## src/rtl/mmu_bus_arb.sv

```systemverilog
// mmu_bus_arb: two-master round-robin arbiter for the physical bus behind
// the MMU. Master 0 is the translated CPU port, master 1 a secondary
// requester (table walker / DMA). A grant is held for as long as the owner
// keeps cyc asserted, so locked read-modify-write sequences stay atomic.
// Slave responses are routed only to the granted master.
//
// Optional feature: define MMU_ARB_WATCHDOG_EN to build a stall watchdog
// that terminates a strobe left unanswered for TIMEOUT cycles with a bus
// error. Without the macro no counter exists and TIMEOUT is ignored.
//
// state     | meaning
// ----------+----------------------------------------------------------
// ST_IDLE   | no owner, all slave-side outputs driven to 0
// ST_GNT0   | master 0 owns the bus until it drops m0_cyc_i
// ST_GNT1   | master 1 owns the bus until it drops m1_cyc_i

module mmu_bus_arb #(
  parameter int TIMEOUT = 255
) (
  input  logic        clk_i,
  input  logic        rst_ni,

  input  logic [2:0]  m0_fc_i,
  input  logic        m0_cyc_i,
  input  logic        m0_stb_i,
  input  logic        m0_we_i,
  input  logic [3:0]  m0_sel_i,
  input  logic [31:0] m0_adr_i,
  input  logic [31:0] m0_dat_i,
  output logic [31:0] m0_dat_o,
  output logic        m0_ack_o,
  output logic        m0_err_o,
  output logic        m0_vpa_o,

  input  logic [2:0]  m1_fc_i,
  input  logic        m1_cyc_i,
  input  logic        m1_stb_i,
  input  logic        m1_we_i,
  input  logic [3:0]  m1_sel_i,
  input  logic [31:0] m1_adr_i,
  input  logic [31:0] m1_dat_i,
  output logic [31:0] m1_dat_o,
  output logic        m1_ack_o,
  output logic        m1_err_o,
  output logic        m1_vpa_o,

  output logic [2:0]  s_fc_o,
  output logic        s_cyc_o,
  output logic        s_stb_o,
  output logic        s_we_o,
  output logic [3:0]  s_sel_o,
  output logic [31:0] s_adr_o,
  output logic [31:0] s_dat_o,
  input  logic [31:0] s_dat_i,
  input  logic        s_ack_i,
  input  logic        s_err_i,
  input  logic        s_vpa_i,

  output logic [1:0]  gnt_o
);

  typedef enum logic [1:0] {
    ST_IDLE = 2'd0,
    ST_GNT0 = 2'd1,
    ST_GNT1 = 2'd2
  } state_t;

  state_t state_q, state_d;
  // 0: master 0 was granted most recently, 1: master 1 was.
  logic   last_q;
  logic   wd_fire;
  logic   gnt0, gnt1;

  // Reject out-of-range watchdog limits at elaboration; the counter is 8 bits.
  if (TIMEOUT < 1 || TIMEOUT > 255) begin : g_timeout_range
    $error("mmu_bus_arb: TIMEOUT must be within 1..255");
  end

  // State and round-robin pointer; last is loaded on entry to a grant state.
  always_ff @(posedge clk_i or negedge rst_ni) begin
    if (!rst_ni) begin
      state_q <= ST_IDLE;
      last_q  <= 1'b1;
    end else begin
      state_q <= state_d;
      if (state_d == ST_GNT0 && state_q != ST_GNT0) begin
        last_q <= 1'b0;
      end else if (state_d == ST_GNT1 && state_q != ST_GNT1) begin
        last_q <= 1'b1;
      end
    end
  end

  // Next-state: hold while the owner keeps cyc, hand over with no dead cycle.
  always_comb begin
    state_d = state_q;
    case (state_q)
      ST_IDLE: begin
        if (m0_cyc_i && m1_cyc_i) begin
          state_d = last_q ? ST_GNT0 : ST_GNT1;
        end else if (m0_cyc_i) begin
          state_d = ST_GNT0;
        end else if (m1_cyc_i) begin
          state_d = ST_GNT1;
        end
      end
      ST_GNT0: begin
        if (!m0_cyc_i) begin
          state_d = m1_cyc_i ? ST_GNT1 : ST_IDLE;
        end
      end
      ST_GNT1: begin
        if (!m1_cyc_i) begin
          state_d = m0_cyc_i ? ST_GNT0 : ST_IDLE;
        end
      end
      default: state_d = ST_IDLE;
    endcase
  end

  assign gnt0  = (state_q == ST_GNT0);
  assign gnt1  = (state_q == ST_GNT1);
  assign gnt_o = {gnt1, gnt0};

  // Slave-side mux: the granted master's request, all zero while idle.
  always_comb begin
    s_fc_o  = 3'd0;
    s_cyc_o = 1'b0;
    s_stb_o = 1'b0;
    s_we_o  = 1'b0;
    s_sel_o = 4'd0;
    s_adr_o = 32'd0;
    s_dat_o = 32'd0;
    if (gnt0) begin
      s_fc_o  = m0_fc_i;
      s_cyc_o = m0_cyc_i;
      s_stb_o = m0_stb_i;
      s_we_o  = m0_we_i;
      s_sel_o = m0_sel_i;
      s_adr_o = m0_adr_i;
      s_dat_o = m0_dat_i;
    end else if (gnt1) begin
      s_fc_o  = m1_fc_i;
      s_cyc_o = m1_cyc_i;
      s_stb_o = m1_stb_i;
      s_we_o  = m1_we_i;
      s_sel_o = m1_sel_i;
      s_adr_o = m1_adr_i;
      s_dat_o = m1_dat_i;
    end
  end

  // Read data is broadcast; only the owner samples it on its ack.
  assign m0_dat_o = s_dat_i;
  assign m1_dat_o = s_dat_i;

  assign m0_ack_o = gnt0 & s_ack_i;
  assign m0_vpa_o = gnt0 & s_vpa_i;
  assign m0_err_o = gnt0 & (s_err_i | wd_fire);
  assign m1_ack_o = gnt1 & s_ack_i;
  assign m1_vpa_o = gnt1 & s_vpa_i;
  assign m1_err_o = gnt1 & (s_err_i | wd_fire);

`ifdef MMU_ARB_WATCHDOG_EN
  localparam logic [7:0] WD_LIMIT = 8'(TIMEOUT);

  logic [7:0] wd_cnt_q;

  // The firing cycle clears the counter itself, so the error is one cycle wide.
  assign wd_fire = (wd_cnt_q == WD_LIMIT);

  // Count cycles the granted strobe waits without any slave response.
  always_ff @(posedge clk_i or negedge rst_ni) begin
    if (!rst_ni) begin
      wd_cnt_q <= 8'd0;
    end else if (state_q == ST_IDLE || !s_stb_o || s_ack_i || s_err_i || wd_fire) begin
      wd_cnt_q <= 8'd0;
    end else begin
      wd_cnt_q <= wd_cnt_q + 8'd1;
    end
  end
`else
  assign wd_fire = 1'b0;
`endif

endmodule

```

## config.mk

```make
export PLATFORM = ihp-sg13g2
export DESIGN_NAME = mmu_bus_arb
export DESIGN_NICKNAME = d
export VERILOG_FILES = /design/src/rtl/mmu_bus_arb.sv
export SDC_FILE = /design/constraint.sdc
export NUM_CORES = 1
export LEC_CHECK = 0
export ABC_AREA = 1
export BUFFER_PORTS_ARGS = -buffer_cell sg13g2_buf_2
export CAP_MARGIN = 20
export CORE_MARGIN = 24
export CORE_UTILIZATION = 31
export DETAILED_ROUTE_END_ITERATION = 6
export GPL_ROUTABILITY_DRIVEN = 0
export PLACE_DENSITY = 0.89
export SLEW_MARGIN = 20
export SYNTH_ARGS = -nofsm -noshare
export SYNTH_HDL_FRONTEND = slang
export SYNTH_SLANG_ARGS = --single-unit
```

## constraint.sdc

```tcl
create_clock -name clk_i -period 1.4 [get_ports clk_i]
set_input_delay 0.28 -clock clk_i [delete_from_list [all_inputs] [get_ports clk_i]]
set_output_delay 0.28 -clock clk_i [all_outputs]
set_load 0.02 [all_outputs]
```

# Word-level counts from Yosys, hierarchy flattened
# Cells that the tools add are included.
[word_totals]
out_inout_bits = 146
wordCells = 44
regBits = 3
[op_classes]
eq_ne = 6
n_bitwise = 6
reduce_logical = 5
mux = 25
[ops]
columns = ["cell", "n"]
rows = [
  ["two-way mux 32 bit", 4],
  ["two-way mux 2 bit", 7],
  ["two-way mux 1 bit", 9],
  ["two-way mux 4 bit", 2],
  ["bitwise AND 1 bit", 6],
  ["two-way mux 3 bit", 2],
  ["case mux 2 bit (3 select lines)", 1],
  ["equality test 2 x 1 -> 1 bit (second input constant)", 2],
  ["equality test 2 bit (second input constant)", 2],
  ["logical AND 1 bit", 3],
  ["zero test 2 bit", 1],
  ["!= test 2 x 1 -> 1 bit (second input constant)", 1],
  ["!= test 2 bit (second input constant)", 1],
  ["nonzero test 2 bit", 1],
]

# Logic depth before layout (Yosys ltp)
# Gate-level depths: netlist (run 1).
[logic_depth]
ltp_word = 8
depth_mapped = 7

# Least setup slack after synthesis (run 1)
# No wires, ideal clock.
[synth_path]
path_kind = "reg-to-output"
from = "register state_q[1]"
to = "output port s_adr_o[27]"
required_ps = 1120
n_path_buf = 3
arrival_time_ps = 710
setup_slack_ps = 410
stages_incl_launch_ff = 6
cell_sequence = "dfrbpq_1 > nand2_1 > buf_4 > buf_8 > buf_4 > o21ai_1"
[synth_between]
elab_chain_cells = 3
word_cells_on_any_way = 4
cone_classes = "eq/ne: 2; mux: 2"
[synth_lines]
columns = ["element", "line_no", "source"]
rows = [
  ["start: declaration", "68", "state_t state_q, state_d;"],
  ["start signal: assignment", "85", "state_q <= state_d;"],
  ["equality test 2 bit", "122", "assign gnt1 = (state_q == ST_GNT1);"],
  ["two-way mux 32 bit", "142", "end else if (gnt1) begin"],
  ["two-way mux 32 bit *", "134", "if (gnt0) begin"],
  ["end: declaration", "52", "output logic [31:0] s_adr_o,"],
]
# Mark *: on every way between the ends. The rest lies on a longest branch, timed or not.

# Worst setup path in the final report (run 1)
[layout_path]
from = "register state_q[1]"
to = "output port s_stb_o"
[layout_between]
elab_chain_cells = 3
word_cells_on_any_way = 4
cone_classes = "eq/ne: 2; mux: 2"
[layout_lines]
columns = ["element", "line_no", "source"]
rows = [
  ["equality test 2 bit", "122", ""],
  ["two-way mux 1 bit", "142", ""],
  ["two-way mux 1 bit *", "134", ""],
  ["end: declaration", "49", "output logic s_stb_o,"],
]
# Marks and branches as above.

==> summary.md, run 1 <==
| Metric | Value |
|---|---|
| Status | `completed` |
| Initial core utilization | `0.332` |
| Final setup TNS | `0 ps` |
| Crit. Startpoint | `state_q[1]` |
| Final hold violations | `0` |
| Period utilization | `0.936` |
| Worst Hold Depth | `2` |
| Tot GR Track Use | `0.0883` |
| WS Path Type | `flip-flop to output pin` |
| First DRT Iteration DRCs | `175` |
| Simple-Gate Fraction of Synth Area | `0.251` |
| Top delay family on crit path | `buffers and inverters` |
| WL Metal3 | `5620 um` |
| Largest net degree at the start of global routing | `9` |
| Post-synthesis mux area share | `0` |
| Grt peak-use layer | `Metal2` |
| Filler instances | `519` |
| R2R depth | `6` |
| Routed wire length on Metal4 | `between 200 and 250 um` |
| Layout Nets | `701` |
| Final Critical Period | `between 1000 and 1500 ps` |
| Die ar. | `0.0198 sq mm` |
| Max-fanout violation count | `0` |
| Gate Count Post-Synth | `333` |
| Clock group share of total power | `0.047` |
| Core area | `~0.0080 sq mm` |
| Grt Metal3 use | `0.132` |
| Sw Share | `0.564` |
| Router iterations before antenna repair | `4` |
| WL per Instance | `26.8 um` |
| DIE WIDTH | `141 um` |
| Crit Path Max Fanout | `8` |
| Initial antenna violation count | `0` |
| Cts hold-fix bufs | `0` |
| CP most frequent cell | `buf_2` |
| Top-area cell type share of the netlist area | `0.260` |
| CTS Sinks | `3` |
| Routed WL | `13,800 um` |
| Max Root-Sink Buffers | `2` |
| TritonCTS buffer count | `3` |
| Critical path capture point | `s_stb_o` |
| Fmax | `763 MHz` |
| Worst Path Buf+Inv | `3` |
| Share of cells above drive strength 1 | `0.491` |
| Mapped cell area | `0.00266 sq mm` |
| Seq pwr share | `0.078` |
| Max-slew violations | `0` |
| Area taken by flip-flops and latches | `147 sq um` |
| Vias in the first global route | `2,378` |
| Well Taps | `0` |
| DP Wirelength | `12,700 um` |
| ANT cells | `0` |
| Post-synth top flop | `dfrbpq_1` |
| Synthesis-to-finish area growth | `63.8%` |
| Reg2reg end | `state_q[0]` |
| Residual DRC | `0` |
| H-Tree Depth | `1` |
| Critical Path Sink Type | `output pin` |
| Synthesized-area fraction occupied by xor and xnor cells | `0` |
| Max VDD drop | `10,200 uV` |
| Required @ worst endpoint | `around 1100 ps` |
| Top-count cell post-synth | `nand2_1` |
| Post-synth net total | `518` |
| Pwr dens | `approximately 530 mW/mm^2` |
| Worst min path class | `flip-flop to flip-flop` |
| Global-route wire length before repair | `between 15,000 and 20,000 um` |
| Port Buffers | `roughly 230` |
| RR Startpoint | `state_q[0]` |
| Overflow after GRT | `0` |
| Leak pwr | `257 nW` |
| Setup WS pre-CTS | `156 ps` |
| Complex-gate fraction of the synthesized area | `0.260` |
| Sw Pwr | `1.31 mW` |
| CTS Root Cell | `buf_4` |
| CP Cell Sequence | `nand2_2 > buf_2 > buf_1 > o21ai_1 > buf_2` |
| Vias | `about 2.4k` |
| Top cells by count, synth | `82 x nand2_1, 79 x inv_1, 76 x o21ai_1` |
| Largest family of logic cells by synthesized area | `buffers and inverters` |
| Clk_skew | `between 0.6 and 0.7 ps` |
| Startpoint types | `flip-flop` |
| Int Pwr | `1.01 mW` |
| Max Cap Violations | `0` |
| Worst slew pin tran | `166 ps` |
| Die height | `about 140 um` |
| CTS tree | `done` |
| Yosys cell types | `12` |
| Fin worst setup slack | `about 90 ps` |
| WL Metal2 | `7960 um` |
| Metal2 GRT Util | `0.232` |
| Register bit total from synthesis | `3` |
| Sequential area share after synthesis | `0.0553` |
| R2R Setup Slk | `550 ps` |
| I/O Pins | `331` |
| CP arrival | `around 1000 ps` |
| Yosys warning count | `1` |
| Count of final setup violators | `0` |
| GR Util Metal4 | `0.000939` |
| DRT antenna net count | `0` |
| Synth area leaders | `o21ai_1 26%, nand2_1 22%, buf_1 19%, inv_1 16%, dfrbpq_1 5.5%` |
| Worst-path clk slew | `roughly 30 ps` |
| Vias per cell | `4.63` |
| Site row count | `23` |
| Syn avg cell area | `around 8.0 sq um` |
| Worst slew margin | `0.934` |
| Max stage delay on crit path | `about 220 ps` |
| Slowest stage cell, crit path | `dfrbpq_1` |
| Crit. path cell count | `5` |
| Synth area leader | `o21ai_1` |
| Gate power share | `0.875` |
| Multi-input logic area | `0.00136 sq mm` |
| Skew-Pair Late Insertion Delay | `150 ps` |
[metrics by stage]
stage	hold WS, ps	area (sq um)	power, mW	util	instances
2_1_floorplan	278	2660	1.46	-	333
4_1_cts	302	4320	2.31	0.539	514
3_3_place_gp	294	4270	2.16	0.533	510
3_5_place_dp	294	4270	2.19	0.533	510
5_1_grt	306	4350	2.52	0.543	515
6_report	304	4350	2.32	0.543	515
[worst min-delay path by stage]
stage	slack [ps]	end	startpoint
after floorplan	280	last_q	last_q
after global placement	290	last_q	last_q
after detailed placement	290	last_q	last_q
after CTS	300	last_q	last_q
after global routing	310	state_q[0]	rst_ni
final	300	last_q	last_q
[layout make-up]
cell class                      count  area share
Clock inverter                      1     0.00125
Sequential cell                     3      0.0338
Inverter                           80       0.101
Multi-Input combinational cell    167       0.312
Clock buffer                        3      0.0100
Timing Repair Buffer              261       0.542
[cells in the final DEF (no fill, tap or decap), drive strengths merged]
master,instances
buf,264
dfrbpq,3
inv,81
nand2,82
nor2,8
nor2b,1
o21ai,76
[cell families after synthesis]
| logic type | Yosys count |
|---|---|
| buffers and inverters | 163 |
| and+or+nand+nor | 91 |
| AOI/OAI and AO/OA | 76 |
| DFF | 3 |
[layer usage]
layer	part of all wire	vias to the layer above
Metal5	0	-
Metal4	0.017	0
Metal1	-	1280
Metal3	0.41	54
Metal2	0.58	1053
[worst reg2reg max path, stage delays in order (launching register included)]
cell and delay (ps):
dfrbpq_1 190, inv_2 50, nor2_2 100, buf_2 110, buf_1 150, nand2_1 90
nand2_1 50
[power groups by stage]
stage	Combinational (mW)	Clock [mW]	Sequential, mW
floorplan	1.28	0	0.178
finish	2.03	0.109	0.182
global placement	1.98	0	0.180
CTS	2.02	0.112	0.180
global route	2.21	0.119	0.184
detailed placement	2.01	0	0.181
[what timing repair did]
action | 4_1_cts | 5_1_grt
setup endpoints to repair | 2 | 42
setup buffers | 0 | 1
pin swaps | 0 | 1
resized for setup | 1 | 7
[state kept, by name, indices dropped and copies added (netlist names)]
signal,cells
last_q,1
state_q,2
Note: power is estimated with default switching activity, not from simulation.
==> run 2: changes to the inputs <==
- GPL_TIMING_DRIVEN: unset -> 0
==> run 2 against run 1 <==
Compared with the run above: global-route usage grew 2.8 points; final cell count grew 27%; non-clock buffer count grew 138; utilization grew 17 points; sequential share of layout area shrank 0.74 points; via count grew 23%; clock skew is essentially flat; highest routed layer unchanged; hold slack gained 7.5 ps; design area grew 31%; sequential power grew 4%; die area is the same; combinational power grew 25%.
==> summary.md, run 2 (synthesized netlist as in run 1, its figures left out) <==
| Metric | Value |
|---|---|
| Clock group share of total power | `0.039 (-0.008)` |
| Cts hold-fix bufs | `0 (unchanged)` |
| Count of final setup violators | `0 (unchanged)` |
| Worst slew pin tran | `182 ps (+15.9 ps)` |
| Vias in the first global route | `2,818 (+19%)` |
| Worst Hold Slack | `312 ps (+7.50 ps)` |
| Port Buffers | `298 (+27%)` |
| Worst slew margin | `0.928 (-0.00633)` |
| WL per Instance | `27.9 um (+4.2%)` |
| DIE WIDTH | `141 um (unchanged)` |
| Largest net degree at the start of global routing | `9 (unchanged)` |
| Vias | `2,947 (+23%)` |
| Most common cell after layout, fill and taps aside | `buf_2` |
| Status | `completed` |
| Top flop regs | `state_q (2), last_q (1)` |
| Residual DRC | `0 (unchanged)` |
| Die ar. | `0.0198 sq mm (unchanged)` |
| Max VDD drop | `8610 uV (-16%)` |
| CTS Sinks | `3 (unchanged)` |
| Final cell count without fillers | `653 (+27%)` |
| Vias per cell | `4.51 (-2.6%)` |
| WS Path Type | `flip-flop to output pin` |
| Biggest register | `state_q` |
| Fmax | `743 MHz (-2.7%)` |
| Core area | `0.00801 sq mm (unchanged)` |
| Max-fanout violation count | `0 (unchanged)` |
| Max-slew violations | `0 (unchanged)` |
| Pwr dens | `496 mW/mm^2 (-7.1%)` |
| Filler instances | `427 (-18%)` |
| R2R depth | `5 (-1)` |
| Sw Pwr | `1.50 mW (+14%)` |
| Site row count | `23 (unchanged)` |
| Leak pwr | `198 nW (-23%)` |
| Setup WS pre-CTS | `-146 ps (-302 ps)` |
| Worst min path class | `primary input to async pin` |
| Global-route wire length before repair | `24,000 um (+29%)` |
| Final Critical Period | `1350 ps (+36.7 ps)` |
| Router iterations before antenna repair | `4 (unchanged)` |
| Critical Path Sink Type | `output pin` |
| Sw Share | `0.531 (-0.0338)` |
| Tot GR Track Use | `0.117 (+0.0283)` |
| Routed WL | `18,200 um (+32%)` |
| Required @ worst endpoint | `1120 ps (about the same)` |
| Crit Path Max Fanout | `8 (unchanged)` |
| Share of cells above drive strength 1 | `0.513 (+0.0218)` |
| Design Power | `2.83 mW (+22%)` |
| Overflow after GRT | `0 (unchanged)` |
| Die height | `141 um (unchanged)` |
| Initial core utilization | `0.332 (unchanged)` |
| Synthesis-to-finish area growth | `115%` |
| RSZ-0062 raised after global routing | `false` |
| Max Cap Violations | `0 (unchanged)` |
| Fin util | `0.712 (+0.169)` |
| I/O Pins | `331 (unchanged)` |
| Area post-placement | `0.00548 sq mm (+28%)` |
| Startpoint types | `flip-flop` |
| Final instance area | `0.00570 sq mm (+31%)` |
| Clk_skew | `0.422 ps (-0.211 ps)` |
| CTS tree | `done` |
| TritonCTS buffer count | `3 (unchanged)` |
| H-Tree Depth | `1 (unchanged)` |
| Skew-Pair Late Insertion Delay | `150 ps (about the same)` |
| Gate power share | `0.894 (+0.019)` |
| Max FFs per register | `2 (unchanged)` |
| CTS Root Cell | `buf_4` |
| Final hold violations | `0 (unchanged)` |
| Initial antenna violation count | `0 (unchanged)` |
| Int Pwr | `1.33 mW (+31%)` |
| First DRT Iteration DRCs | `206 (+18%)` |
| DP Wirelength | `17,100 um (+34%)` |
| Most frequent cells in the layout | `308 x buf_2, 80 x inv_1, 77 x nand2_1` |
| Layout Nets | `839 (+20%)` |
| Seq pwr share | `0.067 (-0.011)` |
| Max Root-Sink Buffers | `2 (unchanged)` |
| Final setup TNS | `0 ps (unchanged)` |
| Inst Count DP | `647 (+27%)` |
| DRT antenna net count | `0 (unchanged)` |
| Period utilization | `0.962 (+0.0262)` |
| ANT cells | `0 (unchanged)` |
| Fin worst setup slack | `53.4 ps (-36.7 ps)` |
| CP arrival | `1070 ps (+40 ps)` |
| Well Taps | `0 (unchanged)` |
| Worst-path clk slew | `30 ps (about the same)` |
run 2: changes by cell type in the layout (fill, tap and decap cells not counted), sizes merged:
cell and change:
buf +138
run 2: cell type report:
cell class | instances | area (sq um) | share of cell area
Timing Repair Buffer | 316 | 2960 | 0.518
Multi-Input combinational cell | 167 | 1370 | 0.241
Buffer | 83 | 735 | 0.129
Inverter | 80 | 441 | 0.0773
Sequential cell | 3 | 151 | 0.0264
Clock buffer | 3 | 43.5 | 0.00763
Clock inverter | 1 | 5.44 | 0.000954
run 2: per-layer routing:
layer	track usage	up-vias	wire length, um
Metal1	-	1559	-
Metal2	0.320	1296	10600
Metal3	0.165	92	7150
Metal4	0	0	533
Metal5	0	-	0
run 2: path summary, 6_finish.rpt:
kind	startpoint	to	slack, ps
worst max-delay path	state_q[0]	s_adr_o[21]	50
worst min-delay path	rst_ni	state_q[0]	310
worst max register to register	state_q[1]	state_q[1]	590
worst min register to register	last_q	last_q	320
max in group asynchronous	rst_ni	last_q	1070
min in group clk_i	last_q	last_q	320
run 2: repair_timing:
action,4_1_cts,5_1_grt
resized for setup,14,21
pin swaps,1,3
setup endpoints to repair,57,51
hold endpoints to repair,0,0
gates cloned,0,0
setup buffers,0,2
run 2: critical path: stages, from the launching register on:
cell	delay [ps]
dfrbpq_2	190
inv_4	30
nor2_2	100
buf_8	100
buf_8	80
buf_8	80
buf_8	70
nand2_1	50
o21ai_1	60
buf_2	140
run 2: power groups by stage:
| stage | Sequential, mW | Clock (mW) | Combinational, mW |
|---|---|---|---|
| final | 0.189 | 0.109 | 2.53 |
| after global routing | 0.193 | 0.120 | 2.71 |
| after CTS | 0.183 | 0.111 | 2.43 |
| after detailed placement | 0.184 | 0 | 2.36 |
| after global placement | 0.182 | 0 | 2.25 |
| after floorplan | 0.178 | 0 | 1.28 |
==> run 3: changes to the inputs <==
- REMOVE_ABC_BUFFERS: unset -> 1
==> run 3 against run 2 <==
Compared with the run above: critical path depth unchanged; combinational power is 11% lower; clock-buffer cell count stayed put; register-to-register slack hardly changed; utilization fell by 14 points; design area is 20% lower; critical path type unchanged.
==> summary.md, run 3 (synthesized netlist as in run 1, its figures left out) <==
| Metric | Value |
|---|---|
| Max Root-Sink Buffers | `2 (unchanged)` |
| DP Wirelength | `15,200 um (-11%)` |
| Design Power | `2.55 mW (-10%)` |
| Cts hold-fix bufs | `0 (unchanged)` |
| First DRT Iteration DRCs | `159 (-23%)` |
| Setup WS pre-CTS | `-82.2 ps (+63.6 ps)` |
| Max Cap Violations | `0 (unchanged)` |
| Residual DRC | `0 (unchanged)` |
| I/O Pins | `331 (unchanged)` |
| TritonCTS buffer count | `3 (unchanged)` |
| Max VDD drop | `8070 uV (-6.3%)` |
| CP most frequent cell | `buf_8` |
| Vias | `2,604 (-12%)` |
| Biggest register | `state_q` |
| Reg2reg end | `state_q[0]` |
| Site row count | `23 (unchanged)` |
| CTS tree | `done` |
| Most frequent cells in the layout | `242 x buf_2, 81 x nand2_1, 80 x inv_1` |
| Initial core utilization | `0.332 (unchanged)` |
| H-Tree Depth | `1 (unchanged)` |
| Worst slew pin tran | `134 ps (-47.8 ps)` |
| Worst-path clk slew | `30 ps (about the same)` |
| Core area | `0.00801 sq mm (unchanged)` |
| Well Taps | `0 (unchanged)` |
| Clk_skew | `1.67 ps (+1.24 ps)` |
| Largest net degree at the start of global routing | `9 (unchanged)` |
| Max layer used | `Metal5` |
| RSZ-0062 raised after global routing | `true` |
| Fmax | `746 MHz (+0.45%)` |
| WS Path Type | `flip-flop to output pin` |
| Most common cell after layout, fill and taps aside | `buf_2` |
| Routed WL | `16,700 um (-8.3%)` |
| Critical Path Sink Type | `output pin` |
| Skew-Pair Late Insertion Delay | `160 ps (about the same)` |
| WL per Instance | `32.2 um (+15%)` |
| Fin util | `0.567 (-0.145)` |
| Required @ worst endpoint | `1120 ps (about the same)` |
| Layout Nets | `706 (-16%)` |
| WL Metal3 | `7950 um (+11%)` |
| Startpoint types | `flip-flop` |
| Router iterations before antenna repair | `4 (unchanged)` |
| CP Cell Sequence | `inv_2 > nor2_2 > buf_8 > buf_8 > buf_4 > buf_8 > nand2_1 > o21ai_1 > buf_2` |
| Tot GR Track Use | `0.107 (-0.00966)` |
| Slowest stage cell, crit path | `dfrbpq_1` |
| Routed wire length on Metal4 | `491 um (-7.9%)` |
| Max-fanout violation count | `0 (unchanged)` |
| Status | `completed` |
| Final hold violations | `0 (unchanged)` |
| Final instance area | `0.00455 sq mm (-20%)` |
| Max FFs per register | `2 (unchanged)` |
| Max stage delay on crit path | `190 ps (about the same)` |
| Final setup TNS | `0 ps (unchanged)` |
| CP arrival | `1060 ps (about the same)` |
| DRT antenna net count | `0 (unchanged)` |
| Initial antenna violation count | `0 (unchanged)` |
| Filler instances | `505 (+18%)` |
| Worst Hold Slack | `307 ps (-4.34 ps)` |
| Top flop regs | `state_q (2), last_q (1)` |
| Port Buffers | `234 (-21%)` |
| Synthesis-to-finish area growth | `71.1%` |
| Die ar. | `0.0198 sq mm (unchanged)` |
| Worst Path Buf+Inv | `6 (unchanged)` |
| Period utilization | `0.958 (-0.00434)` |
| Share of cells above drive strength 1 | `0.508 (-0.00532)` |
| Inst Count DP | `510 (-21%)` |
| Top delay family on crit path | `buffers and inverters` |
| DIE WIDTH | `141 um (unchanged)` |
| CTS Root Cell | `buf_4` |
| ANT cells | `0 (unchanged)` |
| Count of final setup violators | `0 (unchanged)` |
| R2R depth | `7 (+2)` |
| Die height | `141 um (unchanged)` |
| Pwr dens | `561 mW/mm^2 (+13%)` |
| Final Critical Period | `1340 ps (-6.08 ps)` |
| Overflow after GRT | `0 (unchanged)` |
| Fin worst setup slack | `59.5 ps (+6.08 ps)` |
| Final cell count without fillers | `520 (-20%)` |
| Worst min path class | `primary input to async pin` |
| Worst slew margin | `0.947 (+0.0191)` |
| Global-route wire length before repair | `21,600 um (-9.9%)` |
| Vias in the first global route | `2,565 (-9.0%)` |
| Leak pwr | `251 nW (+27%)` |
| Vias per cell | `5.01 (+11%)` |
| RR Startpoint | `state_q[0]` |
| Max-slew violations | `0 (unchanged)` |
| Area post-placement | `0.00425 sq mm (-22%)` |
| Crit Path Max Fanout | `8 (unchanged)` |
| CTS Sinks | `3 (unchanged)` |
| R2R Setup Slk | `580 ps (about the same)` |
| WL Metal2 | `7050 um (-33%)` |
[run 3: worst max-delay path by stage]
stage / from / endpoint / cells past startpoint
5_1_grt: state_q[0] / s_dat_o[15] / 7
6_report: state_q[0] / s_dat_o[18] / 9
4_1_cts: state_q[0] / s_adr_o[22] / 8
3_3_place_gp: state_q[1] / s_dat_o[15] / 3
2_1_floorplan: state_q[1] / s_adr_o[0] / 2
3_5_place_dp: state_q[0] / s_adr_o[22] / 9
[run 3: power breakdown]
part / internal, mW / switching (mW) / total (mW)
clock: 0.0799 / 0.0318 / 0.112
combinational: 0.930 / 1.32 / 2.25
sequential: 0.165 / 0.0214 / 0.187
[run 3: what timing repair did]
action,CTS,global route
pin swaps,2,2
setup buffers,3,4
endpoints found under the setup margin,68,62
gates resized for setup,27,16
[run 3: cell type report]
cell class	instances	area, sq um	share of cell area
inverters	80	437	0.0962
clock buffers	3	43.5	0.00958
clock inverters	1	5.44	0.00120
flip-flops and latches	3	149	0.0327
repair buffers	266	2550	0.561
multi-input cells	167	1360	0.299
[run 3: per-layer routing]
layer / vias to the layer above / GRT usage
Metal1: 1294 / -
Metal2: 1181 / 0.214
Metal3: 105 / 0.180
Metal4: 24 / 0.00164
Metal5: - / 0.0312
[run 3: worst register-to-register path: stages, from the launching register on]
cell      delay, ps
dfrbpq_1        190
inv_2            50
nor2_2           70
buf_8            90
buf_8            70
buf_4           110
nand2_1          80
nand2_1          50
